Note: the PDK is modified. The flow below ran on IHP SG13G2 with a modified .lib file, in which the cells' delays, pin capacitances and power were randomly rescaled. The results are therefore not those of the original IHP SG13G2. The other PDK files (.lef, .gds, wire RC) are unchanged.

**config.mk**
```make
export PLATFORM = ihp-sg13g2
export DESIGN_NAME = chaves_conditioner_flat
export DESIGN_NICKNAME = d
export VERILOG_FILES = /design/src/rtl/chaves_conditioner_if.sv /design/src/rtl/chaves_conditioner.sv /design/src/flat_wrapper.sv
export SDC_FILE = /design/constraint.sdc
export NUM_CORES = 1
export LEC_CHECK = 0
export BUFFER_PORTS_ARGS = -buffer_cell sg13g2_buf_2
export CORE_AREA = 22 22 208 211
export CTS_BUF_LIST = sg13g2_buf_4 sg13g2_buf_8 sg13g2_buf_16
export DETAILED_ROUTE_END_ITERATION = 8
export DIE_AREA = 0 0 230 233
export LIB_FILES = /design/modified/sg13g2_stdcell_typ_1p20V_25C.lib
export PLACE_DENSITY = 0.87
export SLEW_MARGIN = 30
export SYNTH_ARGS = -nofsm -noshare
export SYNTH_HDL_FRONTEND = slang
export SYNTH_SLANG_ARGS = --single-unit
```
**constraint.sdc**
```tcl
create_clock -name clk_clk -period 8.2 [get_ports clk_clk]
set_input_delay 1.23 -clock clk_clk [delete_from_list [all_inputs] [get_ports clk_clk]]
set_output_delay 1.23 -clock clk_clk [all_outputs]
set_load 0.1 [all_outputs]
```
**src/rtl/chaves_conditioner_if.sv**
```systemverilog
// chaves_conditioner_if: switch conditioner bus; optional event_count under CHAVES_EVENT_COUNT_EN
interface chaves_conditioner_if #(
    parameter int WIDTH = 10
);
    logic [WIDTH-1:0] chaves_raw;
    logic [WIDTH-1:0] chaves_debounced;
    logic [WIDTH-1:0] chaves_rise;
    logic [WIDTH-1:0] chaves_fall;
    logic             change_pending;
    logic             change_ack;
`ifdef CHAVES_EVENT_COUNT_EN
    logic [15:0]      event_count;
    modport master (output chaves_raw, change_ack,
                    input chaves_debounced, chaves_rise, chaves_fall, change_pending, event_count);
    modport slave  (input chaves_raw, change_ack,
                    output chaves_debounced, chaves_rise, chaves_fall, change_pending, event_count);
`else
    modport master (output chaves_raw, change_ack,
                    input chaves_debounced, chaves_rise, chaves_fall, change_pending);
    modport slave  (input chaves_raw, change_ack,
                    output chaves_debounced, chaves_rise, chaves_fall, change_pending);
`endif
endinterface

```
**src/rtl/chaves_conditioner.sv**
```systemverilog
// chaves_conditioner: sync, debounce, edge pulses and sticky change flag for slide switches; CHAVES_EVENT_COUNT_EN adds event_count
module chaves_conditioner #(
    parameter int WIDTH           = 10,
    parameter int DEBOUNCE_CYCLES = 500000,
    parameter int CNT_W           = 20
) (
    input logic                 clk_clk,
    input logic                 reset_reset,
    chaves_conditioner_if.slave bus
);
    localparam logic [CNT_W-1:0] LAST = CNT_W'(DEBOUNCE_CYCLES - 1);
    logic [WIDTH-1:0] s1, s2, deb, rise, fall;
    logic [CNT_W-1:0] cnt [WIDTH];
    logic             pending;
    // synchronise, then accept a bit once it has differed from deb for DEBOUNCE_CYCLES evaluations
    always_ff @(posedge clk_clk or posedge reset_reset) begin
        if (reset_reset) begin
            s1   <= '0;
            s2   <= '0;
            deb  <= '0;
            rise <= '0;
            fall <= '0;
            for (int i = 0; i < WIDTH; i++) cnt[i] <= '0;
        end else begin
            s1   <= bus.chaves_raw;
            s2   <= s1;
            rise <= '0;
            fall <= '0;
            for (int i = 0; i < WIDTH; i++) begin
                if (s2[i] == deb[i]) begin
                    cnt[i] <= '0;
                end else if (cnt[i] == LAST) begin
                    cnt[i]  <= '0;
                    deb[i]  <= s2[i];
                    rise[i] <= s2[i];
                    fall[i] <= !s2[i];
                end else begin
                    cnt[i] <= cnt[i] + 1'b1;
                end
            end
        end
    end
    // sticky change flag; a new pulse takes priority over an ack
    always_ff @(posedge clk_clk or posedge reset_reset) begin
        if (reset_reset) pending <= 1'b0;
        else if (|(rise | fall)) pending <= 1'b1;
        else if (bus.change_ack) pending <= 1'b0;
    end
    assign bus.chaves_debounced = deb;
    assign bus.chaves_rise      = rise;
    assign bus.chaves_fall      = fall;
    assign bus.change_pending   = pending;
`ifdef CHAVES_EVENT_COUNT_EN
    logic [15:0] ec;
    logic [16:0] ec_sum;
    // ack clears first, then this cycle's pulse count is added
    always_comb begin
        ec_sum = {1'b0, bus.change_ack ? 16'h0 : ec};
        for (int i = 0; i < WIDTH; i++) ec_sum = ec_sum + 17'(rise[i]) + 17'(fall[i]);
    end
    // saturating event counter
    always_ff @(posedge clk_clk or posedge reset_reset) begin
        if (reset_reset) ec <= '0;
        else ec <= ec_sum[16] ? 16'hFFFF : ec_sum[15:0];
    end
    assign bus.event_count = ec;
`endif
endmodule
```
**src/flat_wrapper.sv**
```systemverilog
// flat-port wrapper written by rule: the top's interface ports become plain ports
module chaves_conditioner_flat 
#(
    parameter int WIDTH           = 10,
    parameter int DEBOUNCE_CYCLES = 500000,
    parameter int CNT_W           = 20
)
  (clk_clk, reset_reset, bus_chaves_raw, bus_change_ack, bus_chaves_debounced, bus_chaves_rise, bus_chaves_fall, bus_change_pending);
  chaves_conditioner_if #(.WIDTH(WIDTH)) bus_i ();
  input logic clk_clk;
  input logic reset_reset;
  input wire logic [$bits(bus_i.chaves_raw)-1:0] bus_chaves_raw;
  input wire logic [$bits(bus_i.change_ack)-1:0] bus_change_ack;
  output wire logic [$bits(bus_i.chaves_debounced)-1:0] bus_chaves_debounced;
  output wire logic [$bits(bus_i.chaves_rise)-1:0] bus_chaves_rise;
  output wire logic [$bits(bus_i.chaves_fall)-1:0] bus_chaves_fall;
  output wire logic [$bits(bus_i.change_pending)-1:0] bus_change_pending;
  assign bus_i.chaves_raw = bus_chaves_raw;
  assign bus_i.change_ack = bus_change_ack;
  assign bus_chaves_debounced = bus_i.chaves_debounced;
  assign bus_chaves_rise = bus_i.chaves_rise;
  assign bus_chaves_fall = bus_i.chaves_fall;
  assign bus_change_pending = bus_i.change_pending;
  chaves_conditioner #(.WIDTH(WIDTH), .DEBOUNCE_CYCLES(DEBOUNCE_CYCLES), .CNT_W(CNT_W)) u_core (.clk_clk(clk_clk), .reset_reset(reset_reset), .bus(bus_i));
endmodule
```
**ihp-sg13g2_excerpts/config.mk**
```make
# From ihp-sg13g2/config.mk (excerpt)
# A value set with ?= is a default, which the design's own settings replace.
export DONT_USE_CELLS += \
sg13g2_lgcp_1 \
sg13g2_sighold \
sg13g2_slgcp_1 \
sg13g2_dfrbp_2
export CORE_MARGIN ?= 17.5
export PLACE_DENSITY ?= 0.65
export MIN_ROUTING_LAYER    ?= Metal2
export MAX_ROUTING_LAYER    ?= Metal5
```
**ihp-sg13g2_excerpts/tech.lef**
```lef
# From ihp-sg13g2/lef/sg13g2_tech.lef (excerpt)
LAYER Metal2
  TYPE ROUTING ;
  DIRECTION VERTICAL ;
  PITCH 0.48 ;
  WIDTH 0.20 ;
END Metal2
LAYER Metal3
  TYPE ROUTING ;
  DIRECTION HORIZONTAL ;
  PITCH 0.42 ;
  WIDTH 0.20 ;
END Metal3
LAYER Metal4
  TYPE ROUTING ;
  DIRECTION VERTICAL ;
  PITCH 0.48 ;
  WIDTH 0.20 ;
END Metal4
LAYER Metal5
  TYPE ROUTING ;
  DIRECTION HORIZONTAL ;
  PITCH 0.42 ;
  WIDTH 0.20 ;
END Metal5
# From ihp-sg13g2/lef/sg13g2_stdcell.lef (excerpt)
SITE CoreSite
  CLASS CORE ;
  SIZE 0.48 BY 3.78 ;
END CoreSite
```
**ihp-sg13g2_excerpts/setRC.tcl**
```tcl
# From ihp-sg13g2/setRC.tcl (excerpt)
# Resistance in kohm and capacitance in pF, per um of wire. Final timing uses extracted values instead.
set_layer_rc -layer Metal2 -resistance 2.53519E-03 -capacitance 1.69121E-04
set_layer_rc -layer Metal3 -resistance 1.54329E-03 -capacitance 1.82832E-04
set_layer_rc -layer Metal4 -resistance 6.31424E-04 -capacitance 1.66454E-04
set_layer_rc -layer Metal5 -resistance 6.84051E-04 -capacitance 8.57431E-05
set_wire_rc -signal -resistance 2.07259E-03 -capacitance 1.73072E-04
set_wire_rc -clock -resistance 2.48603E-03 -capacitance 1.44812E-04
```
**ihp-sg13g2_excerpts/modified/cells.lib**
```liberty
/* modified .lib (not the original values) */
/* Excerpt of the modified library that the flow read. It holds, for a selection of cell families,
   the type with the most instances after synthesis of the first run. Some cells of the worst setup
   path after synthesis of the first run are included. Delay tables are given for some arcs of that
   path, cut to the rows and columns near its slews and loads. Further tables are examples, with
   their first few index points only. Everything else is left out. */
/* /design/modified/sg13g2_stdcell_typ_1p20V_25C.lib (modified) */
library (sg13g2_stdcell_typ_1p20V_25C) {
  delay_model : table_lookup;
  capacitive_load_unit (1,pf);
  leakage_power_unit : "1pW";
  time_unit : "1ns";
  voltage_unit : "1V";
  nom_voltage : 1.2;
  power_lut_template (POWER_7x7ds1) {
    variable_1 : input_transition_time;
    variable_2 : total_output_net_capacitance;
  }
  lu_table_template (TIMING_DELAY_7x7ds1) {
    variable_1 : input_net_transition;
    variable_2 : total_output_net_capacitance;
  }
  power_lut_template (passive_POWER_7x1ds1) {
    variable_1 : input_transition_time;
  }
  cell (sg13g2_a21oi_1) {
    area : 9.072;
    cell_leakage_power : 49.2251;
    pin (Y) {
      direction : "output";
      function : "!((A1*A2)+B1)";
      timing () {
        related_pin : "A1";
        timing_sense : negative_unate;
        timing_type : combinational;
        cell_rise (TIMING_DELAY_7x7ds1) {
          index_1 ("0.0186, 0.0966, 0.174");
          index_2 ("0.001, 0.0234");
          values ( \
            "0.045972, 0.175129", \
            "0.0711948, 0.206939", \
            "0.0850019, 0.233683" \
          );
        }
      }
    }
    pin (A1) {
      direction : "input";
      capacitance : 0.00301392;
    }
    pin (A2) {
      direction : "input";
      capacitance : 0.00304949;
    }
    pin (B1) {
      direction : "input";
      capacitance : 0.00287829;
    }
  }
  cell (sg13g2_and4_1) {
    area : 14.5152;
    cell_leakage_power : 92.6645;
    pin (X) {
      direction : "output";
      function : "(A*B*C*D)";
      timing () {
        related_pin : "A";
        timing_sense : positive_unate;
        timing_type : combinational;
        cell_rise (TIMING_DELAY_7x7ds1) {
          index_1 ("0.0186, 0.0966, 0.174");
          index_2 ("0.001, 0.0234");
          values ( \
            "0.144504, 0.249745", \
            "0.182702, 0.288815", \
            "0.2139, 0.321177" \
          );
        }
      }
    }
    pin (A) {
      direction : "input";
      capacitance : 0.00265414;
    }
    pin (B) {
      direction : "input";
      capacitance : 0.00279528;
    }
    pin (C) {
      direction : "input";
      capacitance : 0.00279013;
    }
    pin (D) {
      direction : "input";
      capacitance : 0.00279905;
    }
  }
  cell (sg13g2_buf_1) {
    area : 7.2576;
    cell_leakage_power : 91.5631;
    pin (X) {
      direction : "output";
      function : "A";
      timing () {
        related_pin : "A";
        timing_sense : positive_unate;
        timing_type : combinational;
        cell_rise (TIMING_DELAY_7x7ds1) {
          index_1 ("0.0186, 0.0966, 0.174");
          index_2 ("0.001, 0.0234");
          values ( \
            "0.0516889, 0.119928", \
            "0.0862933, 0.155197", \
            "0.10794, 0.17761" \
          );
        }
      }
    }
    pin (A) {
      direction : "input";
      capacitance : 0.00219549;
    }
  }
  cell (sg13g2_dfrbpq_1) {
    area : 48.9888;
    cell_leakage_power : 234.837;
    pin (Q) {
      direction : "output";
      function : "IQ";
      timing () {
        related_pin : "CLK";
        timing_sense : non_unate;
        timing_type : rising_edge;
        cell_rise (TIMING_DELAY_7x7ds1) {
          index_1 ("0.0186, 0.0966, 0.174");
          index_2 ("0.0648, 0.108, 0.18");
          values ( \
            "0.397356, 0.538415, 0.773444", \
            "0.442082, 0.583235, 0.818414", \
            "0.472203, 0.613312, 0.848398" \
          );
        }
      }
    }
    pin (CLK) {
      direction : "input";
      capacitance : 0.0026312;
      internal_power () {
        rise_power (passive_POWER_7x1ds1) {
          index_1 ("0.0186, 0.0966, 0.174");
          values ( \
            "0.00916884, 0.00884821, 0.00887013" \
          );
        }
      }
    }
    pin (D) {
      direction : "input";
      capacitance : 0.00134864;
    }
    pin (RESET_B) {
      direction : "input";
      capacitance : 0.00483233;
    }
    ff (IQ,IQN) {
      clear : "RESET_B'";
      clocked_on : "CLK";
      next_state : "D";
    }
  }
  cell (sg13g2_inv_1) {
    area : 5.4432;
    cell_leakage_power : 28.3514;
    pin (Y) {
      direction : "output";
      function : "!(A)";
      timing () {
        related_pin : "A";
        timing_sense : negative_unate;
        timing_type : combinational;
        cell_rise (TIMING_DELAY_7x7ds1) {
          index_1 ("0.0186, 0.0966");
          index_2 ("0.001, 0.0234, 0.039");
          values ( \
            "0.0201534, 0.083199, 0.125574", \
            "0.0390367, 0.124831, 0.168895" \
          );
        }
      }
    }
    pin (A) {
      direction : "input";
      capacitance : 0.00321154;
    }
  }
  cell (sg13g2_mux2_1) {
    area : 18.144;
    cell_leakage_power : 142.877;
    pin (X) {
      direction : "output";
      function : "(!S*A0)+(S*A1)";
      timing () {
        related_pin : "A0";
        timing_sense : positive_unate;
        timing_type : combinational;
        cell_rise (TIMING_DELAY_7x7ds1) {
          index_1 ("0.0186, 0.0966");
          index_2 ("0.001, 0.0234");
          values ( \
            "0.0948702, 0.179673", \
            "0.137516, 0.222718" \
          );
        }
      }
    }
    pin (A0) {
      direction : "input";
      capacitance : 0.00389277;
    }
    pin (A1) {
      direction : "input";
      capacitance : 0.00403845;
    }
    pin (S) {
      direction : "input";
      capacitance : 0.00707043;
    }
  }
  cell (sg13g2_nand3_1) {
    area : 9.072;
    cell_leakage_power : 69.7478;
    pin (Y) {
      direction : "output";
      function : "!(A*B*C)";
      timing () {
        related_pin : "A";
        timing_sense : negative_unate;
        timing_type : combinational;
        cell_rise (TIMING_DELAY_7x7ds1) {
          index_1 ("0.0186, 0.0966");
          index_2 ("0.001, 0.0234, 0.039");
          values ( \
            "0.0276681, 0.0965382, 0.143236", \
            "0.0532377, 0.142957, 0.191157" \
          );
        }
      }
    }
    pin (A) {
      direction : "input";
      capacitance : 0.00331174;
    }
    pin (B) {
      direction : "input";
      capacitance : 0.00346091;
    }
    pin (C) {
      direction : "input";
      capacitance : 0.00342605;
    }
  }
  cell (sg13g2_nor2_1) {
    area : 7.2576;
    cell_leakage_power : 72.9727;
    pin (Y) {
      direction : "output";
      function : "!(A+B)";
      timing () {
        related_pin : "A";
        timing_sense : negative_unate;
        timing_type : combinational;
        cell_rise (TIMING_DELAY_7x7ds1) {
          index_1 ("0.0186, 0.0966, 0.174");
          index_2 ("0.001, 0.0234");
          values ( \
            "0.0662777, 0.273209", \
            "0.103665, 0.322383", \
            "0.123979, 0.36529" \
          );
        }
      }
      internal_power () {
        related_pin : "B";
        rise_power (POWER_7x7ds1) {
          index_1 ("0.0186, 0.0966");
          index_2 ("0.001, 0.0234");
          values ( \
            "0.00128822, 0.00152917", \
            "0.00124011, 0.00138309" \
          );
        }
      }
    }
    pin (A) {
      direction : "input";
      capacitance : 0.00370963;
    }
    pin (B) {
      direction : "input";
      capacitance : 0.00356125;
    }
  }
  cell (sg13g2_o21ai_1) {
    area : 9.072;
    cell_leakage_power : 64.5864;
    pin (Y) {
      direction : "output";
      function : "!((A1+A2)*B1)";
      timing () {
        related_pin : "A1";
        timing_sense : negative_unate;
        timing_type : combinational;
        cell_rise (TIMING_DELAY_7x7ds1) {
          index_1 ("0.0186, 0.0966, 0.174");
          index_2 ("0.001, 0.0234, 0.039");
          values ( \
            "0.0661731, 0.221391, 0.327674", \
            "0.0943948, 0.253472, 0.360035", \
            "0.112745, 0.280927, 0.387881" \
          );
        }
      }
    }
    pin (A1) {
      direction : "input";
      capacitance : 0.00424815;
    }
    pin (A2) {
      direction : "input";
      capacitance : 0.00420916;
    }
    pin (B1) {
      direction : "input";
      capacitance : 0.00404413;
    }
  }
  cell (sg13g2_or3_1) {
    area : 12.7008;
    cell_leakage_power : 69.4961;
    pin (X) {
      direction : "output";
      function : "(A+B+C)";
      timing () {
        related_pin : "A";
        timing_sense : positive_unate;
        timing_type : combinational;
        cell_rise (TIMING_DELAY_7x7ds1) {
          index_1 ("0.0186, 0.0966");
          index_2 ("0.001, 0.0234, 0.039");
          values ( \
            "0.0852144, 0.1745, 0.232197", \
            "0.139183, 0.22899, 0.286634" \
          );
        }
      }
    }
    pin (A) {
      direction : "input";
      capacitance : 0.00262017;
    }
    pin (B) {
      direction : "input";
      capacitance : 0.00255291;
    }
    pin (C) {
      direction : "input";
      capacitance : 0.00242711;
    }
  }
  cell (sg13g2_xnor2_1) {
    area : 14.5152;
    cell_leakage_power : 122.703;
    pin (Y) {
      direction : "output";
      function : "!(A^B)";
      timing () {
        related_pin : "A";
        timing_sense : non_unate;
        timing_type : combinational;
        cell_rise (TIMING_DELAY_7x7ds1) {
          index_1 ("0.0186, 0.0966, 0.174");
          index_2 ("0.001, 0.0234, 0.039");
          values ( \
            "0.0538521, 0.184551, 0.273584", \
            "0.0811184, 0.216397, 0.30579", \
            "0.0980567, 0.243903, 0.334069" \
          );
        }
      }
      internal_power () {
        related_pin : "B";
        rise_power (POWER_7x7ds1) {
          index_1 ("0.0186, 0.0966");
          index_2 ("0.001, 0.0234, 0.039");
          values ( \
            "0.00628418, 0.00625806, 0.00611549", \
            "0.0060178, 0.00614234, 0.00611208" \
          );
        }
      }
    }
    pin (A) {
      direction : "input";
      capacitance : 0.00567801;
    }
    pin (B) {
      direction : "input";
      capacitance : 0.00513919;
    }
  }
}
```
# results with the modified .lib
# == The excerpt's cells in the synthesized netlist of the first run ==
# synth_cells_by_type
cell_type,n,total_area_um2
dfrbpq_1,251,12296.2
nor2_1,139,1008.8
buf_1,114,827.4
xnor2_1,75,1088.6
nand3_1,64,580.6
o21ai_1,64,580.6
or3_1,55,698.5
inv_1,54,293.9
a21oi_1,45,408.2
and4_1,21,304.8
mux2_1,16,290.3
types not in the excerpt (20),370,4058.8
all cells,1268,22436.9

# == Slew, load and delay along the worst setup path after synthesis of the first run ==
# OpenSTA, ideal clock, no wires.
# synth_launch
kind,register to output
launch_clock_arrival_ns,0.0000
# synth_path_arcs
cell_type,arc,edges,input_slew_ns,fanout,load_pF,cell_delay_ns,t_out_ns
dfrbpq_1,CLK -> Q,rise -> rise,0.0000,5,0.1167,0.5561,0.5561
# synth_capture
arrival_time_ns,0.5561
required_ns,6.9700
slack_ns,6.4139

# results with the modified .lib
==> results of run 1 <==
[flip-flops by register name, summed over array words and instances, names as in the netlist]
name	cells
u_core.s1	10
u_core.cnt	200
u_core.bus.change_pending	1
u_core.bus.chaves_rise	10
u_core.bus.chaves_fall	10
u_core.bus.chaves_debounced	10
u_core.s2	10
[layout make-up]
type	count	area, µm²	area share (%)
clock buffers	41	1660	6.90
clock inverters	1	10.9	0.0452
inverters	54	294	1.22
multi-input cells	841	8930	37.0
flip-flops and latches	251	12300	51.0
repair buffers	115	913	3.79
[logic make-up (layout without fill, tap and decap cells)]
logic type	count (synthesis)	in the layout	synth area share, %
compound gates	130	130	5.74
xor+xnor	125	125	8.09
flops	251	251	54.8
simple gates	569	569	24.6
buf+inv	176	211	5.39
mux	17	17	1.38
[layout by cell type, fill, tap and decap left out, types with 25 or more instances in the layout]
master,count
dfrbpq_1,251
nor2_1,139
xnor2_1,75
buf_1,72
nand3_1,64
o21ai_1,64
nand4_1,61
or3_1,55
inv_1,54
xor2_1,50
a21oi_1,45
nand2_1,45
buf_2,43
nor4_1,41
nor3_1,40
buf_16,32
nor2b_1,25
[power breakdown]
| group | internal [mW] | switching, mW |
|---|---|---|
| Combinational | 0.0104 | 0.0311 |
| Clock | 0.563 | 0.328 |
| Sequential | 1.39 | 0.0121 |
[routing by layer]
layer   up-vias  track usage (%)
Metal1     4648                -
Metal2     4049             21.9
Metal3      237             12.0
Metal4       11            0.318
Metal5        -                0
[worst register-to-register path, stage by stage, from the launching register on]
cell and delay [ns]:
dfrbpq_1 0.27, nand4_1 0.47, nor4_2 0.64, nor2b_2 0.39, mux2_1 0.22
[worst paths after layout]
| kind | endpoint | from | slack (ns) | depth (start not counted) |
|---|---|---|---|---|
| max | u_core.cnt[43] | reset_reset | 5.47 | 8 |
| min | u_core.s2[0] | u_core.s1[0] | 0.22 | 0 |
| max reg2reg | u_core.cnt[99] | u_core.cnt[80] | 6.06 | 4 |
| min reg2reg | u_core.s2[0] | u_core.s1[0] | 0.22 | 0 |
| max in group clk_clk | u_core.cnt[99] | u_core.cnt[80] | 6.06 | 4 |
| min in group asynchronous | u_core.cnt[171] | reset_reset | 1.31 | 2 |
==> impl_metrics.py, run 1 <==
metrics = {
    "cts": {
        "clock_latency_ns": 0.31,
        "cts-root-buf": "buf_8",
        "cts_buffers": 41,
        "post-cts-setup-buffers": 0,
        "cts_resized": 0,
        "cts_tree": "built",
        "cts_buffer_depth": 3,
        "cts.sinks": 251,
        "cts.clk_slew.worst_paths_ns": 0.03,
        "hold_buffers": 0,
        "htree_levels": 3,
    },
    "global_routing": {
        "grt_max_degree": 9,
        "antenna_found_initial": 0,
        "grtUsageTotal_pct": 8.31,
        "grt_pass1_vias": 8974,
        "grt_pass1_wl_um": 55200,
        "grt.overflow.total": 0,
    },
    "timing": {
        "rsz0062_at_grt": "no",
        "drv_fanout": 0,
        "fin_crit_sh_pct": 33.3,
        "tightest_slew_ns": 0.708,
        "max_freq_ghz": 0.366,
        "setup-violations-final": 0,
        "clock_skew_ns": 0.0108,
        "fin_crit_ns": 2.73,
        "hold_viol": 0,
        "slew_violations": 0,
        "relSlewSlack_pct": 71.7,
        "whs_ns": 0.224,
        "setup_ws_ns": 5.47,
        "tns_ns": 0,
    },
    "layout": {
        "syn_to_final_growth_pct": 7.46,
        "nNetsFinal": 1317,
        "design_area_mm2": 0.0241,
        "fillers": 1468,
        "fin_cells": 1303,
        "n_antenna_cell": 0,
        "drive_gt1_share_pct": 7.06,
        "postLayoutCoreUtil_pct": 70.1,
    },
    "drt": {
        "route.detailed.drc": 0,
        "dr.pass1.iters": 5,
        "metal3RoutedLength_um": 13100,
        "highest_layer": "Metal5",
        "avgRoutedWirePerCell_um": 25.3,
        "avgViaCountPerCell": 6.86,
        "wl_metal4_um": 1210,
        "vias": 8945,
        "ant_nets": 0,
        "first_iter_violations": 707,
        "wl_metal2_um": 18600,
        "drt_wl_total_um": 32900,
    },
    "worst_setup_path": {
        "cp_cell_sequence": "buf_2 > inv_1 > buf_1 > buf_1 > buf_1 > buf_1 > buf_1 > buf_1",
        "crit_family": "buffers and inverters",
        "critical_path_class": "in -> async",
        "slowest_stage": "buf_1",
        "max_stage_delay_ns": 0.26,
        "worst_ep_required_time_ns": 8.28,
        "crit_path_frequent_cell": "buf_1",
        "arrival_ns": 2.82,
        "crit_path_start_kind": "input port",
        "cp-end-kind": "asynchronous set/reset pin",
        "critPathBufInv": 8,
        "worstPathMaxFanout": 8,
    },
    "power": {
        "fin_total_pwr_mw": 2.33,
        "leakage_nw": 390,
        "irDropWorstVdd_mv": 2.08,
        "powerDensity_mw_per_mm2": 96.8,
    },
    "placed_design": {
        "dpl_cell_area_mm2": 0.0224,
        "pre_cts_ws_ns": 5.13,
        "port_buffers": 43,
        "dp.cells": 1261,
        "routabilityCongestion": 0.484,
        "hpwl_um": 23600,
    },
    "logic_synthesis": {
        "synth_common_cells": "dfrbpq_1 (251), nor2_1 (139), buf_1 (114)",
        "syn_area_mm2": 0.0224,
        "synth_area_leaders": "dfrbpq_1 (55%), xnor2_1 (4.9%), nor2_1 (4.5%)",
        "syn_nets": 1281,
        "synth_cell_types": 31,
        "syn_avg_cell_area_um2": 17.7,
        "yosys_warnings": 1,
        "yosysTopAreaCell": "dfrbpq_1",
        "ys_ff_latch": 251,
        "synth-main-ff-cell": "dfrbpq_1",
        "ys_seq_area_share_pct": 54.8,
        "syn_inst": 1268,
        "synth_top_area_share_pct": 54.8,
        "synth_most_common_cell": "dfrbpq_1",
    },
    "floorplan": {
        "die_w_um": 230,
        "dieArea_mm2": 0.0536,
        "die_y_um": 233,
        "ios": 44,
        "core_mm2": 0.0344,
        "rows": 49,
        "initial_core_util_pct": 65.2,
        "nWellTaps": 0,
    },
    "hold_path": {
        "hp-class": "reg -> reg",
    },
    "run": {
        "drv_cap": 0,
    },
    "status": {
        "status": "complete, no violations",
    },
}
Power figures use the tool's default switching activity.
==> inputs of run 2 (changes only) <==
- CORE_AREA: 22 22 208 211 -> 22 22 215 218
- DIE_AREA: 0 0 230 233 -> 0 0 237 240
- PLACE_DENSITY: 0.87 -> 0.81
- clock period: 8.2 -> 2.6 ns (I/O delays scaled with it)
# results with the modified .lib
==> run 2 against run 1 <==
Net effect:
- setup slack got worse by 4.9 ns
- register-to-register slack got worse by 5.5 ns
- global-route usage fell by 0.64 points
- combinational power rose to 3.2 times the previous value
- routed wire length fell by 0.19%
- first-iteration DRC count fell by 4.1%
- clock power rose to 3.2 times the previous value
- critical path type is now reg -> reg
- worst hold slack got worse by 0.036 ns
- sequential power rose to 3.2 times the previous value
- sequential share of layout area fell by 0.15 points
- non-clock buffer count rose by 8
- largest cell class unchanged
- core utilization fell by 4.9 points
==> impl_metrics.py, run 2 (synthesis gave the netlist of run 1 again) <==
metrics = {
    "timing": {
        "fin_crit_ns": 2.00,
        "clock_skew_ns": 0.00794,
        "slew_violations": 0,
        "rsz0062_at_grt": "no",
        "fin_crit_sh_pct": 77.0,
        "hold_viol": 0,
        "tns_ns": 0,
        "drv_fanout": 0,
        "max_freq_ghz": 0.499,
        "relSlewSlack_pct": 76.1,
        "setup-violations-final": 0,
        "tightest_slew_ns": 0.599,
    },
    "worst_setup_path": {
        "slowest_stage": "nor4_2",
        "cp_cell_sequence": "nand4_1 > nor4_2 > mux2_1 > nor4_1",
        "reg2reg_depth": 4,
        "crit_start": "u_core.cnt[160]",
        "worstSetupPathDepth": 4,
        "rrSetupSlack_ns": 0.60,
        "crit_path_start_kind": "flop",
        "cp-end-kind": "flop",
        "critPathBufInv": 0,
        "worstPathMaxFanout": 6,
        "r2r-start": "u_core.cnt[160]",
        "crit_family": "simple AND/OR/NAND/NOR gates",
        "crit_end": "u_core.cnt[178]",
        "arrival_ns": 2.10,
        "max_stage_delay_ns": 0.61,
        "r2r_end": "u_core.cnt[178]",
        "critical_path_class": "reg -> reg",
        "worst_ep_required_time_ns": 2.70,
    },
    "drt": {
        "metal3RoutedLength_um": 12900,
        "route.detailed.drc": 0,
        "wl_metal2_um": 18800,
        "first_iter_violations": 678,
        "avgViaCountPerCell": 6.81,
        "avgRoutedWirePerCell_um": 25.1,
        "vias": 8927,
        "ant_nets": 0,
        "drt_wl_total_um": 32900,
        "dr.pass1.iters": 4,
        "wl_metal4_um": 1120,
    },
    "cts": {
        "htree_levels": 3,
        "cts_resized": 0,
        "clock_latency_ns": 0.30,
        "cts_buffer_depth": 3,
        "post-cts-setup-buffers": 0,
        "cts_buffers": 41,
        "cts.sinks": 251,
        "hold_buffers": 0,
        "cts_tree": "built",
        "cts-root-buf": "buf_8",
        "cts.clk_slew.worst_paths_ns": 0.03,
    },
    "global_routing": {
        "grt.overflow.total": 0,
        "grt_pass1_vias": 8811,
        "antenna_found_initial": 0,
        "grt_max_degree": 9,
        "grt_pass1_wl_um": 54400,
        "grtUsageTotal_pct": 7.66,
    },
    "floorplan": {
        "nWellTaps": 0,
        "dieArea_mm2": 0.0569,
        "die_y_um": 240,
        "ios": 44,
        "core_mm2": 0.0371,
        "die_w_um": 237,
        "rows": 51,
        "initial_core_util_pct": 60.5,
    },
    "layout": {
        "drive_gt1_share_pct": 7.40,
        "largest_register": "u_core.cnt",
        "nNetsFinal": 1325,
        "n_antenna_cell": 0,
        "layout_common_cells": "dfrbpq_1 (251), nor2_1 (139), buf_1 (76)",
        "final_common_cell": "dfrbpq_1",
        "largest_register_ffs": 200,
        "syn_to_final_growth_pct": 7.77,
    },
    "placed_design": {
        "port_buffers": 43,
        "hpwl_um": 23700,
        "routabilityCongestion": 0.487,
    },
    "power": {
        "fin_total_pwr_mw": 7.36,
        "irDropWorstVdd_mv": 4.98,
        "powerDensity_mw_per_mm2": 304,
        "leakage_nw": 457,
    },
    "run": {
        "drv_cap": 0,
    },
    "status": {
        "status": "complete, no violations",
    },
    "hold_path": {
        "hp-class": "in -> reg",
    },
}
[run 2: changes by cell type in the layout (fill, tap and decap cells not counted)]
cell / previous run / this run
inv_1: 54 / 53
buf_1: 72 / 76
inv_4: 1 / 2
buf_2: 43 / 47
[run 2: final cells by class]
type / instances / area, µm²
fill: 1706 / 12900
multi-input combinational: 841 / 8930
timing repair buffer: 123 / 978
clock inverter: 1 / 10.9
clock buffer: 41 / 1660
sequential: 251 / 12300
inverter: 54 / 299
[run 2: power by group]
| part | internal, mW | switching, mW |
|---|---|---|
| registers | 4.38 | 0.0384 |
| clock network | 1.77 | 1.03 |
| logic | 0.0342 | 0.0995 |
| total | 6.19 | 1.17 |
[run 2: how the worst min path moves through the flow]
stage	depth (start not counted)	slack, ns	from	endpoint
after floorplan	0	0.22	u_core.s1[0]	u_core.s2[0]
after global placement	0	0.22	u_core.s1[7]	u_core.s2[7]
after detailed placement	0	0.22	u_core.s1[7]	u_core.s2[7]
after CTS	1	0.16	bus_chaves_raw[7]	u_core.s1[7]
after global routing	1	0.15	bus_chaves_raw[7]	u_core.s1[7]
final	1	0.19	bus_chaves_raw[1]	u_core.s1[1]
[run 2: through the flow]
stage,area [µm²],worst slack [ns],cells,util [%],hold slack [ns]
after detailed placement,22500,0.608,1269,60.7,0.218
after global routing,24200,0.501,1311,65.2,0.146
after CTS,24200,0.585,1311,65.2,0.161
after global placement,22500,0.745,1269,60.7,0.218
final,24200,0.598,1311,65.2,0.188
after floorplan,22400,0.897,1268,-,0.217
[run 2: routing by layer]
metal   vias to the layer above  part of all wire, %  global-route usage (%)
Metal1                     4658                    -                       -
Metal2                     4047                   57                    20.9
Metal3                      218                   39                    10.8
Metal4                        4                  3.4                  0.0688
Metal5                        -                0.076                       0
